This design was run with a modified .lib file in place of the original IHP SG13G2 PDK's. Gate delays, capacitances and power were changed (see the excerpt below), so these are not the results of the original IHP SG13G2. The PDK's .lef, .gds and wire RC files are unchanged.

**src/rtl/midi_voice_allocator_pkg.sv**
```systemverilog
// Shared MIDI constants and parser state encoding for the voice allocator.
package midi_voice_allocator_pkg;

  localparam logic [3:0] MSG_NOTE_OFF = 4'h8;
  localparam logic [3:0] MSG_NOTE_ON  = 4'h9;
  localparam logic [3:0] MSG_CC       = 4'hB;

  localparam logic [6:0] CC_ALL_SOUND_OFF = 7'd120;
  localparam logic [6:0] CC_ALL_NOTES_OFF = 7'd123;

  typedef enum logic [1:0] {
    IDLE    = 2'd0,
    WAIT_D1 = 2'd1,
    WAIT_D2 = 2'd2
  } parser_state_t;

  // Program Change and Channel Pressure carry a single data byte.
  function automatic logic is_one_byte_msg(input logic [3:0] kind);
    return (kind == 4'hC) || (kind == 4'hD);
  endfunction

endpackage

```
**src/rtl/midi_byte_parser.sv**
```systemverilog
// MIDI byte-stream parser with running status; strobes each completed channel message.
module midi_byte_parser
  import midi_voice_allocator_pkg::*;
(
  input  logic       clk,
  input  logic       rst,
  input  logic [7:0] din,
  input  logic       din_valid,
  output logic       event_valid,
  output logic [3:0] event_type,
  output logic [3:0] event_channel,
  output logic [6:0] event_d1,
  output logic [6:0] event_d2
);

  parser_state_t state_reg;
  logic [7:0]    status_reg;
  logic [6:0]    d1_reg;
  logic          data_byte;

  assign data_byte = din_valid && !din[7];

  // The strobe is combinational on the completing byte so the voice state
  // can register it on the same edge.
  assign event_valid   = data_byte && !rst &&
                         ((state_reg == WAIT_D2) ||
                          ((state_reg == WAIT_D1) && is_one_byte_msg(status_reg[7:4])));
  assign event_type    = status_reg[7:4];
  assign event_channel = status_reg[3:0];
  assign event_d1      = (state_reg == WAIT_D2) ? d1_reg : din[6:0];
  assign event_d2      = din[6:0];

  always_ff @(posedge clk) begin
    if (rst) begin
      state_reg  <= IDLE;
      status_reg <= 8'h00;
      d1_reg     <= 7'h00;
    end else if (din_valid) begin
      if (din[7]) begin
        if (din[7:4] != 4'hF) begin
          status_reg <= din;
          state_reg  <= WAIT_D1;
        end else if (!din[3]) begin
          status_reg <= 8'h00;
          state_reg  <= IDLE;
        end
        // 0xF8-0xFF real-time bytes fall through untouched.
      end else begin
        case (state_reg)
          WAIT_D1: begin
            d1_reg    <= din[6:0];
            state_reg <= is_one_byte_msg(status_reg[7:4]) ? WAIT_D1 : WAIT_D2;
          end
          WAIT_D2: state_reg <= WAIT_D1;
          default: state_reg <= IDLE;
        endcase
      end
    end
  end

endmodule

```
**src/rtl/midi_voice_allocator.sv**
```systemverilog
// Polyphonic voice allocator: note on/off to per-voice note, velocity and gate with LRU stealing.
module midi_voice_allocator
  import midi_voice_allocator_pkg::*;
#(
  parameter int NUM_VOICES   = 4,
  parameter int MIDI_CHANNEL = 0,
  parameter int OMNI         = 1
) (
  input  logic                    clk,
  input  logic                    rst,
  input  logic [7:0]              din,
  input  logic                    din_valid,
  output logic [NUM_VOICES*8-1:0] voice_note,
  output logic [NUM_VOICES*8-1:0] voice_velocity,
  output logic [NUM_VOICES-1:0]   voice_gate
);

  localparam int RW = $clog2(NUM_VOICES);
  localparam logic [3:0] CHANNEL = MIDI_CHANNEL[3:0];

  logic       ev_valid;
  logic [3:0] ev_type;
  logic [3:0] ev_channel;
  logic [6:0] ev_d1;
  logic [6:0] ev_d2;

  midi_byte_parser u_parser (
    .clk           (clk),
    .rst           (rst),
    .din           (din),
    .din_valid     (din_valid),
    .event_valid   (ev_valid),
    .event_type    (ev_type),
    .event_channel (ev_channel),
    .event_d1      (ev_d1),
    .event_d2      (ev_d2)
  );

  logic [6:0]            note_reg  [NUM_VOICES];
  logic [6:0]            note_next [NUM_VOICES];
  logic [6:0]            vel_reg   [NUM_VOICES];
  logic [6:0]            vel_next  [NUM_VOICES];
  logic [RW-1:0]         rank_reg  [NUM_VOICES];
  logic [RW-1:0]         rank_next [NUM_VOICES];
  logic [NUM_VOICES-1:0] gate_reg, gate_next;
  logic [NUM_VOICES-1:0] pend_reg, pend_next;

  logic          accept, note_on, note_off, all_off;
  logic          hit, free, steal;
  logic [RW-1:0] hit_idx, free_idx, oldest_idx, sel;

  assign accept   = ev_valid && ((OMNI != 0) || (ev_channel == CHANNEL));
  assign note_on  = (ev_type == MSG_NOTE_ON) && (ev_d2 != 7'd0);
  assign note_off = (ev_type == MSG_NOTE_OFF) || ((ev_type == MSG_NOTE_ON) && (ev_d2 == 7'd0));
  assign all_off  = (ev_type == MSG_CC) &&
                    ((ev_d1 == CC_ALL_SOUND_OFF) || (ev_d1 == CC_ALL_NOTES_OFF));

  always_comb begin
    hit        = 1'b0;
    free       = 1'b0;
    hit_idx    = '0;
    free_idx   = '0;
    oldest_idx = '0;
    // Scan downwards so the lowest matching index wins.
    for (int i = NUM_VOICES - 1; i >= 0; i--) begin
      if (gate_reg[i] && (note_reg[i] == ev_d1)) begin
        hit     = 1'b1;
        hit_idx = RW'(i);
      end
      if (!gate_reg[i] && !pend_reg[i]) begin
        free     = 1'b1;
        free_idx = RW'(i);
      end
      if (rank_reg[i] == RW'(NUM_VOICES - 1)) oldest_idx = RW'(i);
    end
    steal = !hit && !free;
    sel   = hit ? hit_idx : (free ? free_idx : oldest_idx);
  end

  always_comb begin
    gate_next = gate_reg;
    pend_next = '0;
    for (int i = 0; i < NUM_VOICES; i++) begin
      note_next[i] = note_reg[i];
      vel_next[i]  = vel_reg[i];
      rank_next[i] = rank_reg[i];
      if (pend_reg[i]) gate_next[i] = 1'b1;
    end

    if (accept && note_on) begin
      note_next[sel] = ev_d1;
      vel_next[sel]  = ev_d2;
      gate_next[sel] = !steal;
      pend_next[sel] = steal;
      for (int i = 0; i < NUM_VOICES; i++) begin
        if (RW'(i) == sel)                    rank_next[i] = '0;
        else if (rank_reg[i] < rank_reg[sel]) rank_next[i] = rank_reg[i] + RW'(1);
      end
    end

    if (accept && note_off) begin
      for (int i = 0; i < NUM_VOICES; i++) begin
        if ((gate_reg[i] || pend_reg[i]) && (note_reg[i] == ev_d1)) begin
          gate_next[i] = 1'b0;
          pend_next[i] = 1'b0;
        end
      end
    end

    if (accept && all_off) begin
      gate_next = '0;
      pend_next = '0;
    end
  end

  always_ff @(posedge clk) begin
    if (rst) begin
      gate_reg <= '0;
      pend_reg <= '0;
      for (int i = 0; i < NUM_VOICES; i++) begin
        note_reg[i] <= 7'd0;
        vel_reg[i]  <= 7'd0;
        rank_reg[i] <= RW'(NUM_VOICES - 1 - i);
      end
    end else begin
      gate_reg <= gate_next;
      pend_reg <= pend_next;
      for (int i = 0; i < NUM_VOICES; i++) begin
        note_reg[i] <= note_next[i];
        vel_reg[i]  <= vel_next[i];
        rank_reg[i] <= rank_next[i];
      end
    end
  end

  for (genvar gi = 0; gi < NUM_VOICES; gi++) begin : g_pack
    assign voice_note[8*gi +: 8]     = {1'b0, note_reg[gi]};
    assign voice_velocity[8*gi +: 8] = {vel_reg[gi], 1'b0};
  end
  assign voice_gate = gate_reg;

endmodule

```
**config.mk**
```make
export PLATFORM = ihp-sg13g2
export DESIGN_NAME = midi_voice_allocator
export DESIGN_NICKNAME = d
export VERILOG_FILES = /design/src/rtl/midi_voice_allocator_pkg.sv /design/src/rtl/midi_byte_parser.sv /design/src/rtl/midi_voice_allocator.sv
export SDC_FILE = /design/constraint.sdc
export NUM_CORES = 1
export LEC_CHECK = 0
export BUFFER_PORTS_ARGS = -buffer_cell sg13g2_buf_1
export CORE_AREA = 18 18 147 150
export DETAILED_ROUTE_END_ITERATION = 8
export DIE_AREA = 0 0 165 168
export LIB_FILES = /design/modified/sg13g2_stdcell_typ_1p20V_25C.lib
export PLACE_DENSITY = 0.86
export SLEW_MARGIN = 20
export SYNTH_ARGS = -nofsm -noshare
export SYNTH_HDL_FRONTEND = slang
export SYNTH_SLANG_ARGS = --single-unit
```
**constraint.sdc**
```tcl
create_clock -name clk -period 3.3 [get_ports clk]
set_input_delay 0.66 -clock clk [delete_from_list [all_inputs] [get_ports clk]]
set_output_delay 0.66 -clock clk [all_outputs]
set_load 0.05 [all_outputs]
```
**ihp-sg13g2_excerpts/config.mk**
```make
# From ihp-sg13g2/config.mk (excerpt)
# A value set with ?= is a default, which the design's own settings replace.
export DONT_USE_CELLS += \
sg13g2_lgcp_1 \
sg13g2_sighold \
sg13g2_slgcp_1 \
sg13g2_dfrbp_2
export IO_PLACER_V ?= Metal2
export IO_PLACER_H ?= Metal3
export MIN_ROUTING_LAYER    ?= Metal2
export MAX_ROUTING_LAYER    ?= Metal5
```
**ihp-sg13g2_excerpts/tech.lef**
```lef
# From ihp-sg13g2/lef/sg13g2_tech.lef (excerpt)
LAYER Metal2
  TYPE ROUTING ;
  DIRECTION VERTICAL ;
  PITCH 0.48 ;
  WIDTH 0.20 ;
END Metal2
LAYER Metal3
  TYPE ROUTING ;
  DIRECTION HORIZONTAL ;
  PITCH 0.42 ;
  WIDTH 0.20 ;
END Metal3
LAYER Metal4
  TYPE ROUTING ;
  DIRECTION VERTICAL ;
  PITCH 0.48 ;
  WIDTH 0.20 ;
END Metal4
LAYER Metal5
  TYPE ROUTING ;
  DIRECTION HORIZONTAL ;
  PITCH 0.42 ;
  WIDTH 0.20 ;
END Metal5
# From ihp-sg13g2/lef/sg13g2_stdcell.lef (excerpt)
SITE CoreSite
  CLASS CORE ;
  SIZE 0.48 BY 3.78 ;
END CoreSite
```
**ihp-sg13g2_excerpts/setRC.tcl**
```tcl
# From ihp-sg13g2/setRC.tcl (excerpt)
# Resistance in kohm and capacitance in pF, per um of wire. Final timing uses extracted values instead.
set_layer_rc -layer Metal2 -resistance 2.53519E-03 -capacitance 1.69121E-04
set_layer_rc -layer Metal3 -resistance 1.54329E-03 -capacitance 1.82832E-04
set_layer_rc -layer Metal4 -resistance 6.31424E-04 -capacitance 1.66454E-04
set_layer_rc -layer Metal5 -resistance 6.84051E-04 -capacitance 8.57431E-05
set_wire_rc -signal -resistance 2.07259E-03 -capacitance 1.73072E-04
set_wire_rc -clock -resistance 2.48603E-03 -capacitance 1.44812E-04
```
**ihp-sg13g2_excerpts/modified/cells.lib**
```liberty
/* modified .lib (not the original values) */
/* Excerpt of the modified library that the flow read. Cells: for some kinds of gate, the type with
   the most instances after synthesis. It also covers part of the worst setup path after synthesis.
   Delay tables are given for some arcs of that path, cut to the rows and columns near its slews and
   loads. Of an arc's conditions, only those that set its delay on the path are kept. Further tables
   are examples, with their first few index points only. Everything else is left out. */
/* /design/modified/sg13g2_stdcell_typ_1p20V_25C.lib (modified) */
library (sg13g2_stdcell_typ_1p20V_25C) {
  delay_model : table_lookup;
  capacitive_load_unit (1,pf);
  leakage_power_unit : "1pW";
  time_unit : "1ns";
  voltage_unit : "1V";
  nom_voltage : 1.2;
  power_lut_template (POWER_7x7ds1) {
    variable_1 : input_transition_time;
    variable_2 : total_output_net_capacitance;
  }
  lu_table_template (TIMING_DELAY_7x7ds1) {
    variable_1 : input_net_transition;
    variable_2 : total_output_net_capacitance;
  }
  power_lut_template (passive_POWER_7x1ds1) {
    variable_1 : input_transition_time;
  }
  cell (sg13g2_a21oi_1) {
    area : 9.072;
    cell_leakage_power : 108.753;
    pin (Y) {
      direction : "output";
      function : "!((A1*A2)+B1)";
      max_capacitance : 0.3;
      timing () {
        related_pin : "A1";
        timing_sense : negative_unate;
        timing_type : combinational;
        cell_rise (TIMING_DELAY_7x7ds1) {
          index_1 ("0.0186, 0.0966, 0.174");
          index_2 ("0.001, 0.0234, 0.039");
          values ( \
            "0.0548849, 0.209083, 0.314421", \
            "0.0849979, 0.24706, 0.352894", \
            "0.101482, 0.278989, 0.38617" \
          );
        }
      }
    }
    pin (A1) {
      direction : "input";
      capacitance : 0.00349615;
      rise_capacitance : 0.00346367;
      fall_capacitance : 0.00352863;
    }
    pin (A2) {
      direction : "input";
      capacitance : 0.00353741;
      rise_capacitance : 0.00359115;
      fall_capacitance : 0.00348367;
    }
    pin (B1) {
      direction : "input";
      capacitance : 0.00333882;
      rise_capacitance : 0.00342061;
      fall_capacitance : 0.00325704;
    }
  }
  cell (sg13g2_and2_1) {
    area : 9.072;
    cell_leakage_power : 116.969;
    pin (X) {
      direction : "output";
      function : "(A*B)";
      max_capacitance : 0.3;
      timing () {
        related_pin : "B";
        timing_sense : positive_unate;
        timing_type : combinational;
        cell_rise (TIMING_DELAY_7x7ds1) {
          index_1 ("0.0186, 0.0966");
          index_2 ("0.001, 0.0234");
          values ( \
            "0.0878719, 0.173237", \
            "0.12621, 0.212553" \
          );
        }
        cell_fall (TIMING_DELAY_7x7ds1) {
          index_1 ("0.0186, 0.0966, 0.174");
          index_2 ("0.001, 0.0234");
          values ( \
            "0.0761916, 0.146277", \
            "0.120734, 0.192221", \
            "0.149869, 0.223028" \
          );
        }
      }
    }
    pin (A) {
      direction : "input";
      capacitance : 0.0020849;
      rise_capacitance : 0.00208638;
      fall_capacitance : 0.00208341;
    }
    pin (B) {
      direction : "input";
      capacitance : 0.00207962;
      rise_capacitance : 0.00212339;
      fall_capacitance : 0.00203585;
    }
  }
  cell (sg13g2_buf_1) {
    area : 7.2576;
    cell_leakage_power : 91.5631;
    pin (X) {
      direction : "output";
      function : "A";
      max_capacitance : 0.3;
    }
    pin (A) {
      direction : "input";
      capacitance : 0.00199178;
      rise_capacitance : 0.0020176;
      fall_capacitance : 0.00196596;
    }
  }
  cell (sg13g2_buf_8) {
    area : 23.5872;
    pin (X) {
      direction : "output";
      function : "A";
      max_capacitance : 2.4;
      timing () {
        related_pin : "A";
        timing_sense : positive_unate;
        timing_type : combinational;
        cell_fall (TIMING_DELAY_7x7ds1) {
          index_1 ("0.0186, 0.0966, 0.174");
          index_2 ("0.001, 0.1872");
          values ( \
            "0.0699753, 0.142728", \
            "0.11122, 0.185316", \
            "0.13868, 0.215178" \
          );
        }
      }
    }
    pin (A) {
      direction : "input";
      capacitance : 0.00753789;
      rise_capacitance : 0.00766379;
      fall_capacitance : 0.00741199;
    }
  }
  cell (sg13g2_dfrbpq_1) {
    area : 48.9888;
    cell_leakage_power : 382.887;
    pin (Q) {
      direction : "output";
      function : "IQ";
      max_capacitance : 0.3;
      timing () {
        related_pin : "CLK";
        timing_sense : non_unate;
        timing_type : rising_edge;
        cell_rise (TIMING_DELAY_7x7ds1) {
          index_1 ("0.0186, 0.0966, 0.174");
          index_2 ("0.001, 0.0234, 0.039");
          values ( \
            "0.196953, 0.279161, 0.333739", \
            "0.244293, 0.327225, 0.381949", \
            "0.276636, 0.359415, 0.414125" \
          );
        }
      }
    }
    pin (CLK) {
      direction : "input";
      capacitance : 0.00321283;
      rise_capacitance : 0.00344445;
      fall_capacitance : 0.00294261;
      internal_power () {
        rise_power (passive_POWER_7x1ds1) {
          index_1 ("0.0186, 0.0966, 0.174");
          values ( \
            "0.00961072, 0.00927463, 0.0092976" \
          );
        }
      }
    }
    pin (D) {
      direction : "input";
      capacitance : 0.00164676;
      rise_capacitance : 0.00163505;
      fall_capacitance : 0.00165848;
    }
    pin (RESET_B) {
      direction : "input";
      capacitance : 0.00590053;
      rise_capacitance : 0.00591204;
      fall_capacitance : 0.00589092;
    }
    ff (IQ,IQN) {
      clear : "RESET_B'";
      clocked_on : "CLK";
      next_state : "D";
    }
  }
  cell (sg13g2_inv_1) {
    area : 5.4432;
    cell_leakage_power : 44.1022;
    pin (Y) {
      direction : "output";
      function : "!(A)";
      max_capacitance : 0.3;
      timing () {
        related_pin : "A";
        timing_sense : negative_unate;
        timing_type : combinational;
        cell_rise (TIMING_DELAY_7x7ds1) {
          index_1 ("0.0186, 0.0966, 0.174");
          index_2 ("0.001, 0.0234");
          values ( \
            "0.0201534, 0.083199", \
            "0.0390367, 0.124831", \
            "0.0484701, 0.157809" \
          );
        }
      }
    }
    pin (A) {
      direction : "input";
      capacitance : 0.00338359;
      rise_capacitance : 0.00344466;
      fall_capacitance : 0.00332254;
    }
  }
  cell (sg13g2_mux2_1) {
    area : 18.144;
    cell_leakage_power : 211.852;
    pin (X) {
      direction : "output";
      function : "(!S*A0)+(S*A1)";
      max_capacitance : 0.3;
    }
    pin (A0) {
      direction : "input";
      capacitance : 0.00280836;
      rise_capacitance : 0.00285124;
      fall_capacitance : 0.00276546;
    }
    pin (A1) {
      direction : "input";
      capacitance : 0.00291346;
      rise_capacitance : 0.00295617;
      fall_capacitance : 0.00287074;
    }
    pin (S) {
      direction : "input";
      capacitance : 0.00510081;
      rise_capacitance : 0.00514756;
      fall_capacitance : 0.00505407;
    }
  }
  cell (sg13g2_mux4_1) {
    area : 38.1024;
    pin (X) {
      direction : "output";
      function : "(A0*(!S0*!S1))+(A1*(S0*!S1))+(A2*(!S0*S1))+(A3*(S0*S1))";
      max_capacitance : 0.3;
      timing () {
        related_pin : "S0";
        timing_sense : negative_unate;
        timing_type : combinational;
        when : "(A2 * !A3 * S1)";
        cell_rise (TIMING_DELAY_7x7ds1) {
          index_1 ("0.0186, 0.0966, 0.174");
          index_2 ("0.001, 0.0234");
          values ( \
            "0.256637, 0.374347", \
            "0.311097, 0.429282", \
            "0.347826, 0.465409" \
          );
        }
      }
    }
    pin (A0) {
      direction : "input";
      capacitance : 0.00281022;
      rise_capacitance : 0.00285414;
      fall_capacitance : 0.00276631;
    }
    pin (A1) {
      direction : "input";
      capacitance : 0.00278734;
      rise_capacitance : 0.00282856;
      fall_capacitance : 0.00274613;
    }
    pin (A2) {
      direction : "input";
      capacitance : 0.00280886;
      rise_capacitance : 0.00285103;
      fall_capacitance : 0.00276669;
    }
    pin (A3) {
      direction : "input";
      capacitance : 0.00287124;
      rise_capacitance : 0.00291222;
      fall_capacitance : 0.00283024;
    }
    pin (S0) {
      direction : "input";
      capacitance : 0.00833127;
      rise_capacitance : 0.00992897;
      fall_capacitance : 0.00673357;
    }
    pin (S1) {
      direction : "input";
      capacitance : 0.00506823;
      rise_capacitance : 0.00512403;
      fall_capacitance : 0.00501243;
    }
  }
  cell (sg13g2_nand2_1) {
    area : 7.2576;
    cell_leakage_power : 104.807;
    pin (Y) {
      direction : "output";
      function : "!(A*B)";
      max_capacitance : 0.3;
      internal_power () {
        related_pin : "B";
        rise_power (POWER_7x7ds1) {
          index_1 ("0.0186, 0.0966");
          index_2 ("0.001, 0.0234");
          values ( \
            "0.00136189, 0.00146489", \
            "0.00125538, 0.00136985" \
          );
        }
      }
    }
    pin (A) {
      direction : "input";
      capacitance : 0.00277049;
      rise_capacitance : 0.00281053;
      fall_capacitance : 0.00273045;
    }
    pin (B) {
      direction : "input";
      capacitance : 0.002859;
      rise_capacitance : 0.00297219;
      fall_capacitance : 0.00274579;
    }
  }
  cell (sg13g2_nand4_1) {
    area : 10.8864;
    pin (Y) {
      direction : "output";
      function : "!(A*B*C*D)";
      max_capacitance : 0.3;
      timing () {
        related_pin : "C";
        timing_sense : negative_unate;
        timing_type : combinational;
        cell_fall (TIMING_DELAY_7x7ds1) {
          index_1 ("0.0186, 0.0966, 0.174");
          index_2 ("0.001, 0.0234, 0.039");
          values ( \
            "0.0981952, 0.318821, 0.47073", \
            "0.130002, 0.356006, 0.508432", \
            "0.152226, 0.388331, 0.541617" \
          );
        }
      }
    }
    pin (A) {
      direction : "input";
      capacitance : 0.00275619;
      rise_capacitance : 0.00278637;
      fall_capacitance : 0.002726;
    }
    pin (B) {
      direction : "input";
      capacitance : 0.00288993;
      rise_capacitance : 0.0029827;
      fall_capacitance : 0.00279714;
    }
    pin (C) {
      direction : "input";
      capacitance : 0.00290791;
      rise_capacitance : 0.00301288;
      fall_capacitance : 0.00280293;
    }
    pin (D) {
      direction : "input";
      capacitance : 0.00287937;
      rise_capacitance : 0.00299642;
      fall_capacitance : 0.00276232;
    }
  }
  cell (sg13g2_nor2_1) {
    area : 7.2576;
    cell_leakage_power : 82.9235;
    pin (Y) {
      direction : "output";
      function : "!(A+B)";
      max_capacitance : 0.3;
      internal_power () {
        related_pin : "B";
        rise_power (POWER_7x7ds1) {
          index_1 ("0.0186, 0.0966");
          index_2 ("0.001, 0.0234");
          values ( \
            "0.00169615, 0.0020134", \
            "0.00163281, 0.00182107" \
          );
        }
      }
    }
    pin (A) {
      direction : "input";
      capacitance : 0.00255417;
      rise_capacitance : 0.00253023;
      fall_capacitance : 0.00257811;
    }
    pin (B) {
      direction : "input";
      capacitance : 0.00245201;
      rise_capacitance : 0.00251393;
      fall_capacitance : 0.00239009;
    }
  }
  cell (sg13g2_nor2b_1) {
    area : 9.072;
    pin (Y) {
      direction : "output";
      function : "!(A+!B_N)";
      max_capacitance : 0.3;
      timing () {
        related_pin : "A";
        timing_sense : negative_unate;
        timing_type : combinational;
        cell_fall (TIMING_DELAY_7x7ds1) {
          index_1 ("0.174, 0.3294");
          index_2 ("0.001, 0.0234, 0.039");
          values ( \
            "0.0648327, 0.183439, 0.235826", \
            "0.0818236, 0.244603, 0.312124" \
          );
        }
      }
    }
    pin (A) {
      direction : "input";
      capacitance : 0.00245572;
      rise_capacitance : 0.0025178;
      fall_capacitance : 0.00239365;
    }
    pin (B_N) {
      direction : "input";
      capacitance : 0.00190338;
      rise_capacitance : 0.00192875;
      fall_capacitance : 0.00187802;
    }
  }
  cell (sg13g2_o21ai_1) {
    area : 9.072;
    cell_leakage_power : 102.578;
    pin (Y) {
      direction : "output";
      function : "!((A1+A2)*B1)";
      max_capacitance : 0.3;
      timing () {
        related_pin : "A1";
        timing_sense : negative_unate;
        timing_type : combinational;
        cell_rise (TIMING_DELAY_7x7ds1) {
          index_1 ("0.0186, 0.0966");
          index_2 ("0.001, 0.0234");
          values ( \
            "0.0695152, 0.232572", \
            "0.0991622, 0.266273" \
          );
        }
      }
    }
    pin (A1) {
      direction : "input";
      capacitance : 0.00387728;
      rise_capacitance : 0.00398381;
      fall_capacitance : 0.00377076;
    }
    pin (A2) {
      direction : "input";
      capacitance : 0.00384169;
      rise_capacitance : 0.00405667;
      fall_capacitance : 0.00362671;
    }
    pin (B1) {
      direction : "input";
      capacitance : 0.00369107;
      rise_capacitance : 0.00379456;
      fall_capacitance : 0.00358759;
    }
  }
  cell (sg13g2_or2_1) {
    area : 9.072;
    cell_leakage_power : 105.703;
    pin (X) {
      direction : "output";
      function : "(A+B)";
      max_capacitance : 0.3;
      timing () {
        related_pin : "A";
        timing_sense : positive_unate;
        timing_type : combinational;
        cell_rise (TIMING_DELAY_7x7ds1) {
          index_1 ("0.0186, 0.0966, 0.174");
          index_2 ("0.001, 0.0234");
          values ( \
            "0.060876, 0.132128", \
            "0.101013, 0.17283", \
            "0.126897, 0.199653" \
          );
        }
      }
    }
    pin (A) {
      direction : "input";
      capacitance : 0.00259219;
      rise_capacitance : 0.00258227;
      fall_capacitance : 0.0026021;
    }
    pin (B) {
      direction : "input";
      capacitance : 0.00241198;
      rise_capacitance : 0.00246641;
      fall_capacitance : 0.00235753;
    }
  }
  cell (sg13g2_tiehi) {
    area : 7.2576;
    cell_leakage_power : 65.6147;
    pin (L_HI) {
      direction : "output";
      function : "1";
    }
  }
  cell (sg13g2_xnor2_1) {
    area : 14.5152;
    cell_leakage_power : 126.599;
    pin (Y) {
      direction : "output";
      function : "!(A^B)";
      max_capacitance : 0.3;
      timing () {
        related_pin : "A";
        timing_sense : non_unate;
        timing_type : combinational;
        cell_rise (TIMING_DELAY_7x7ds1) {
          index_1 ("0.0186, 0.0966");
          index_2 ("0.001, 0.0234");
          values ( \
            "0.0473246, 0.162181", \
            "0.0712859, 0.190167" \
          );
        }
      }
    }
    pin (A) {
      direction : "input";
      capacitance : 0.00505961;
      rise_capacitance : 0.00508948;
      fall_capacitance : 0.00502974;
    }
    pin (B) {
      direction : "input";
      capacitance : 0.00457948;
      rise_capacitance : 0.00459865;
      fall_capacitance : 0.00456031;
    }
  }
}
```
The following results are with the modified .lib, not the original.
# Cells and area after synthesis, for the excerpt's cell types
# synth_cells_by_type
cell_type,n,total_area_um2
nand2_1,88,638.7
dfrbpq_1,85,4164.0
nor2_1,85,616.9
a21oi_1,55,499.0
buf_1,44,319.3
nor2b_1,34,308.4
o21ai_1,25,226.8
nand4_1,20,217.7
inv_1,14,76.2
xnor2_1,13,188.7
mux2_1,10,181.4
and2_1,10,90.7
or2_1,5,45.4
buf_8,4,94.3
mux4_1,2,76.2
tiehi,1,7.3
types not in the excerpt (23),172,1810.4
all cells,667,9561.5

# Cell delays on the worst setup path before layout
# OpenSTA, ideal clock, no wires.
# synth_launch
path_kind,input -> register
input_arrival_ns,0.6600
# synth_arcs
cell_type,arc,edges,input_transition_ns,fanout,load_cap_pF,cell_delay_ns
buf_1,A -> X,fall -> fall,0.0000,6,0.0133,0.0833
buf_2,A -> X,fall -> fall,0.0555,10,0.0256,0.1239
nor2b_1,B_N -> Y,fall -> fall,0.0578,1,0.0038,0.0982
o21ai_1,A1 -> Y,fall -> rise,0.0798,1,0.0030,0.1077
nand4_1,C -> Y,rise -> fall,0.0740,2,0.0071,0.1822
nor4_2,C -> Y,fall -> rise,0.1496,4,0.0158,0.2586
nor2b_1,A -> Y,rise -> fall,0.2391,3,0.0101,0.1276
and2_1,B -> X,fall -> fall,0.0928,1,0.0074,0.1390
buf_8,A -> X,fall -> fall,0.0448,7,0.0269,0.0940
mux4_1,S0 -> X,fall -> rise,0.0294,2,0.0051,0.2858
and2_1,B -> X,rise -> rise,0.0691,1,0.0034,0.1219
buf_4,A -> X,rise -> rise,0.0452,6,0.0186,0.1104
and3_1,C -> X,rise -> rise,0.0409,1,0.0048,0.1539
nor4_2,D -> Y,rise -> fall,0.0493,1,0.0017,0.0402
# synth_capture
arrival_ns,2.5867
t_required_ns,3.1367
slack_ns,0.5500

The following results are with the modified .lib, not the original.
==> impl_metrics.csv <==
group,metric,value,unit
clock_network,ctsHoldBuffers,0,
floorplan,die_w,165,um
sta,setup_tns,0,ns
detailed_routing,remaining_drc_errors,0,
sta,drv_fanout,1,
sta,drv_slew,0,
floorplan,tapCellCount,0,
power_and_ir_drop,swShare,0.187,
clock_network,cts_repair_resize_count,0,
setup_path,critPathCaptureType,"flip-flop",
clock_network,clkSinkCount,85,
detailed_routing,finalWirelength,21300,um
global_route,grt_pass1_vias,4940,
yosys,synth_seq_cells,85,
global_route,grtUsageTotal,0.106,
sta,finalHoldViolCount,0,
floorplan,die_area,27700,um2
sta,fmax,328,MHz
yosys,yosysWarnings,1,
sta,skew,0.00868,ns
sta,finalSetupViolCount,0,
setup_path,cp_max_fo,7,
final_layout,layout_common_cells,"buf_1, nand2_1, nor2_1, dfrbpq_1, tiehi",
power_and_ir_drop,p_seq_frac,0.606,
clock_network,tritoncts,"built",
power_and_ir_drop,p_sw,0.373,mW
global_route,grt_overflow,0,
sta,period_share,0.924,
run_status,failed_checks,"max-fanout violations",
detailed_routing,drtIter0Drc,534,
hold_path,hold_path_class,"reg -> reg",
setup_path,startpoint_type,"flip-flop",
sta,rsz0062_at_grt,"no",
power_and_ir_drop,leakage,414,nW
setup_path,required,3.47,ns
final_layout,layout_commonest_cell,"buf_1",
run,drv_cap,0,
placed_design,hpwlAfterDp,16600,um
setup_path,crit_type,"reg -> reg",
detailed_routing,viasPerCell,6.16,
sta,finalCriticalPeriod,3.05,ns
detailed_routing,ant_nets,0,
power_and_ir_drop,p_int,1.62,mW
clock_network,cts_setup_buffers,0,
clock_network,cts_made_buffers,17,
power_and_ir_drop,combPwrFrac,0.049,
global_route,antenna_found_initial,0,
power_and_ir_drop,p_per_area,182,nW/um2
power_and_ir_drop,ir_drop,0.00369,V
detailed_routing,vias,5177,
yosys,ys.flop_type,"dfrbpq_1",
placed_design,gp_congestion,0.508,
global_route,grt_max_degree,17,
placed_design,port_buffers,70,
clock_network,clock-root-buffer,"buf_4",
floorplan,rows,34,
clock_network,clk_pin_slew,0.04,ns
detailed_routing,dr.pass1.iters,5,
yosys,syn_area_per_cell,14.3,um2
yosys,synth_area,9560,um2
run_status,status,"complete, but fails checks",
clock_network,cts.path.max_buffers,2,
power_and_ir_drop,clkPwrFrac,0.345,
final_layout,nets,843,
final_layout,diodes,0,
detailed_routing,post_drt_wl_per_cell,25.3,um
final_layout,post-route-util,0.663,
final_layout,drive_gt1_frac,0.0369,
clock_network,clk_latency,0.37,ns
final_layout,syn2layout_area_growth,14.6,%
clock_network,h-tree-depth,4,
floorplan,die_y,168,um
setup_path,cp.arrival,3.22,ns
yosys,syn-instance-count,667,
global_route,grt_pass1_wl,33300,um
sta,worst_pin_slew,0.400,ns
yosys,ys_seq_area_frac,0.435,
floorplan,io_pins,79,
sta,slew_headroom,0.840,
yosys,synth_cell_types,39,
floorplan,core_area,16500,um2
floorplan,start_util,0.578,
-- worst paths after layout --
| path | from | to | slack, ns | cells after the start |
|---|---|---|---|---|
| setup / recovery | u_parser.state_reg[1]$_SDFFE_PP0P_ | rank_reg[1][0]$_SDFFE_PP0P_ | 0.25 | 11 |
| hold / removal | vel_reg[0][10]$_SDFFE_PP0P_ | vel_reg[0][10]$_SDFFE_PP0P_ | 0.38 | 2 |
| setup reg to reg | u_parser.state_reg[1]$_SDFFE_PP0P_ | rank_reg[1][0]$_SDFFE_PP0P_ | 0.25 | 11 |
| hold reg to reg | vel_reg[0][10]$_SDFFE_PP0P_ | vel_reg[0][10]$_SDFFE_PP0P_ | 0.38 | 2 |
-- cells in the mapped netlist, drive strengths merged, types with 10 or more instances --
cell	instances	share of area
nand3	17	0.016
a21oi	56	0.054
dfrbpq	85	0.44
inv	15	0.0087
nand4	20	0.023
nor2b	35	0.034
nor2	87	0.067
mux2	12	0.023
nand2	89	0.068
xnor2	13	0.020
o21ai	25	0.024
and2	10	0.0095
buf	68	0.064
nor3	41	0.040
nand2b	41	0.039
-- area by class of cell --
type	instances	area [um2]
Multi-Input combinational cell	497	4690
Clock buffer	17	392
Fill cell	848	5580
Timing Repair Buffer	123	894
Clock inverter	11	59.9
Sequential cell	85	4160
Tie cell	93	675
Inverter	15	83.5
-- power groups by stage --
stage | Clock [mW] | Combinational, mW | Sequential [mW]
6_report | 0.688 | 0.0975 | 1.21
5_1_grt | 0.740 | 0.108 | 1.21
4_1_cts | 0.698 | 0.0933 | 1.21
3_5_place_dp | 0 | 0.0929 | 1.23
3_3_place_gp | 0 | 0.0906 | 1.23
2_1_floorplan | 0 | 0.0722 | 1.22
-- layer usage --
| layer | vias to the layer above | wire (um) | part of all wire | global-route usage |
|---|---|---|---|---|
| Metal5 | - | 24 | 0.0011 | 0 |
| Metal2 | 2357 | 10500 | 0.49 | 0.268 |
| Metal3 | 274 | 9150 | 0.43 | 0.161 |
| Metal1 | 2544 | - | - | - |
| Metal4 | 2 | 1630 | 0.077 | 0.00433 |
-- critical path: stages, from the launching register on --
cell,delay [ns]
dfrbpq_1,0.26
nor2b_2,0.25
buf_1,0.23
mux2_1,0.29
a221oi_1,0.24
nand4_1,0.26
nand3_1,0.15
and2_1,0.30
mux4_1,0.44
and2_1,0.19
and3_1,0.15
nor4_2,0.11
-- cell families (layout without fill, tap and decap cells) --
group	Yosys count	count (layout)	share of synthesized area
multiplexers	14	14	0.0311
buffers and inverters	83	166	0.0727
AND/OR/NAND/NOR	368	368	0.334
XOR/XNOR	15	15	0.0228
other	2	93	0.00152
flip-flops	85	85	0.435
AO/OA/AOI/OAI	100	100	0.102
-- through the flow --
step                      worst slack, ns  cell area, um2  std cells  hold WS [ns]  total power [mW]
after CTS                           0.271           11000        841         0.387              2.00
after global routing               0.0406           11000        841         0.411              2.06
after detailed placement           0.0812           10500        813         0.373              1.32
after global placement              0.237           10500        813         0.366              1.32
final                               0.252           11000        841         0.383              2.00
after floorplan                     0.550           10200        758         0.366              1.30
Note: power is estimated with default switching activity, not from simulation.
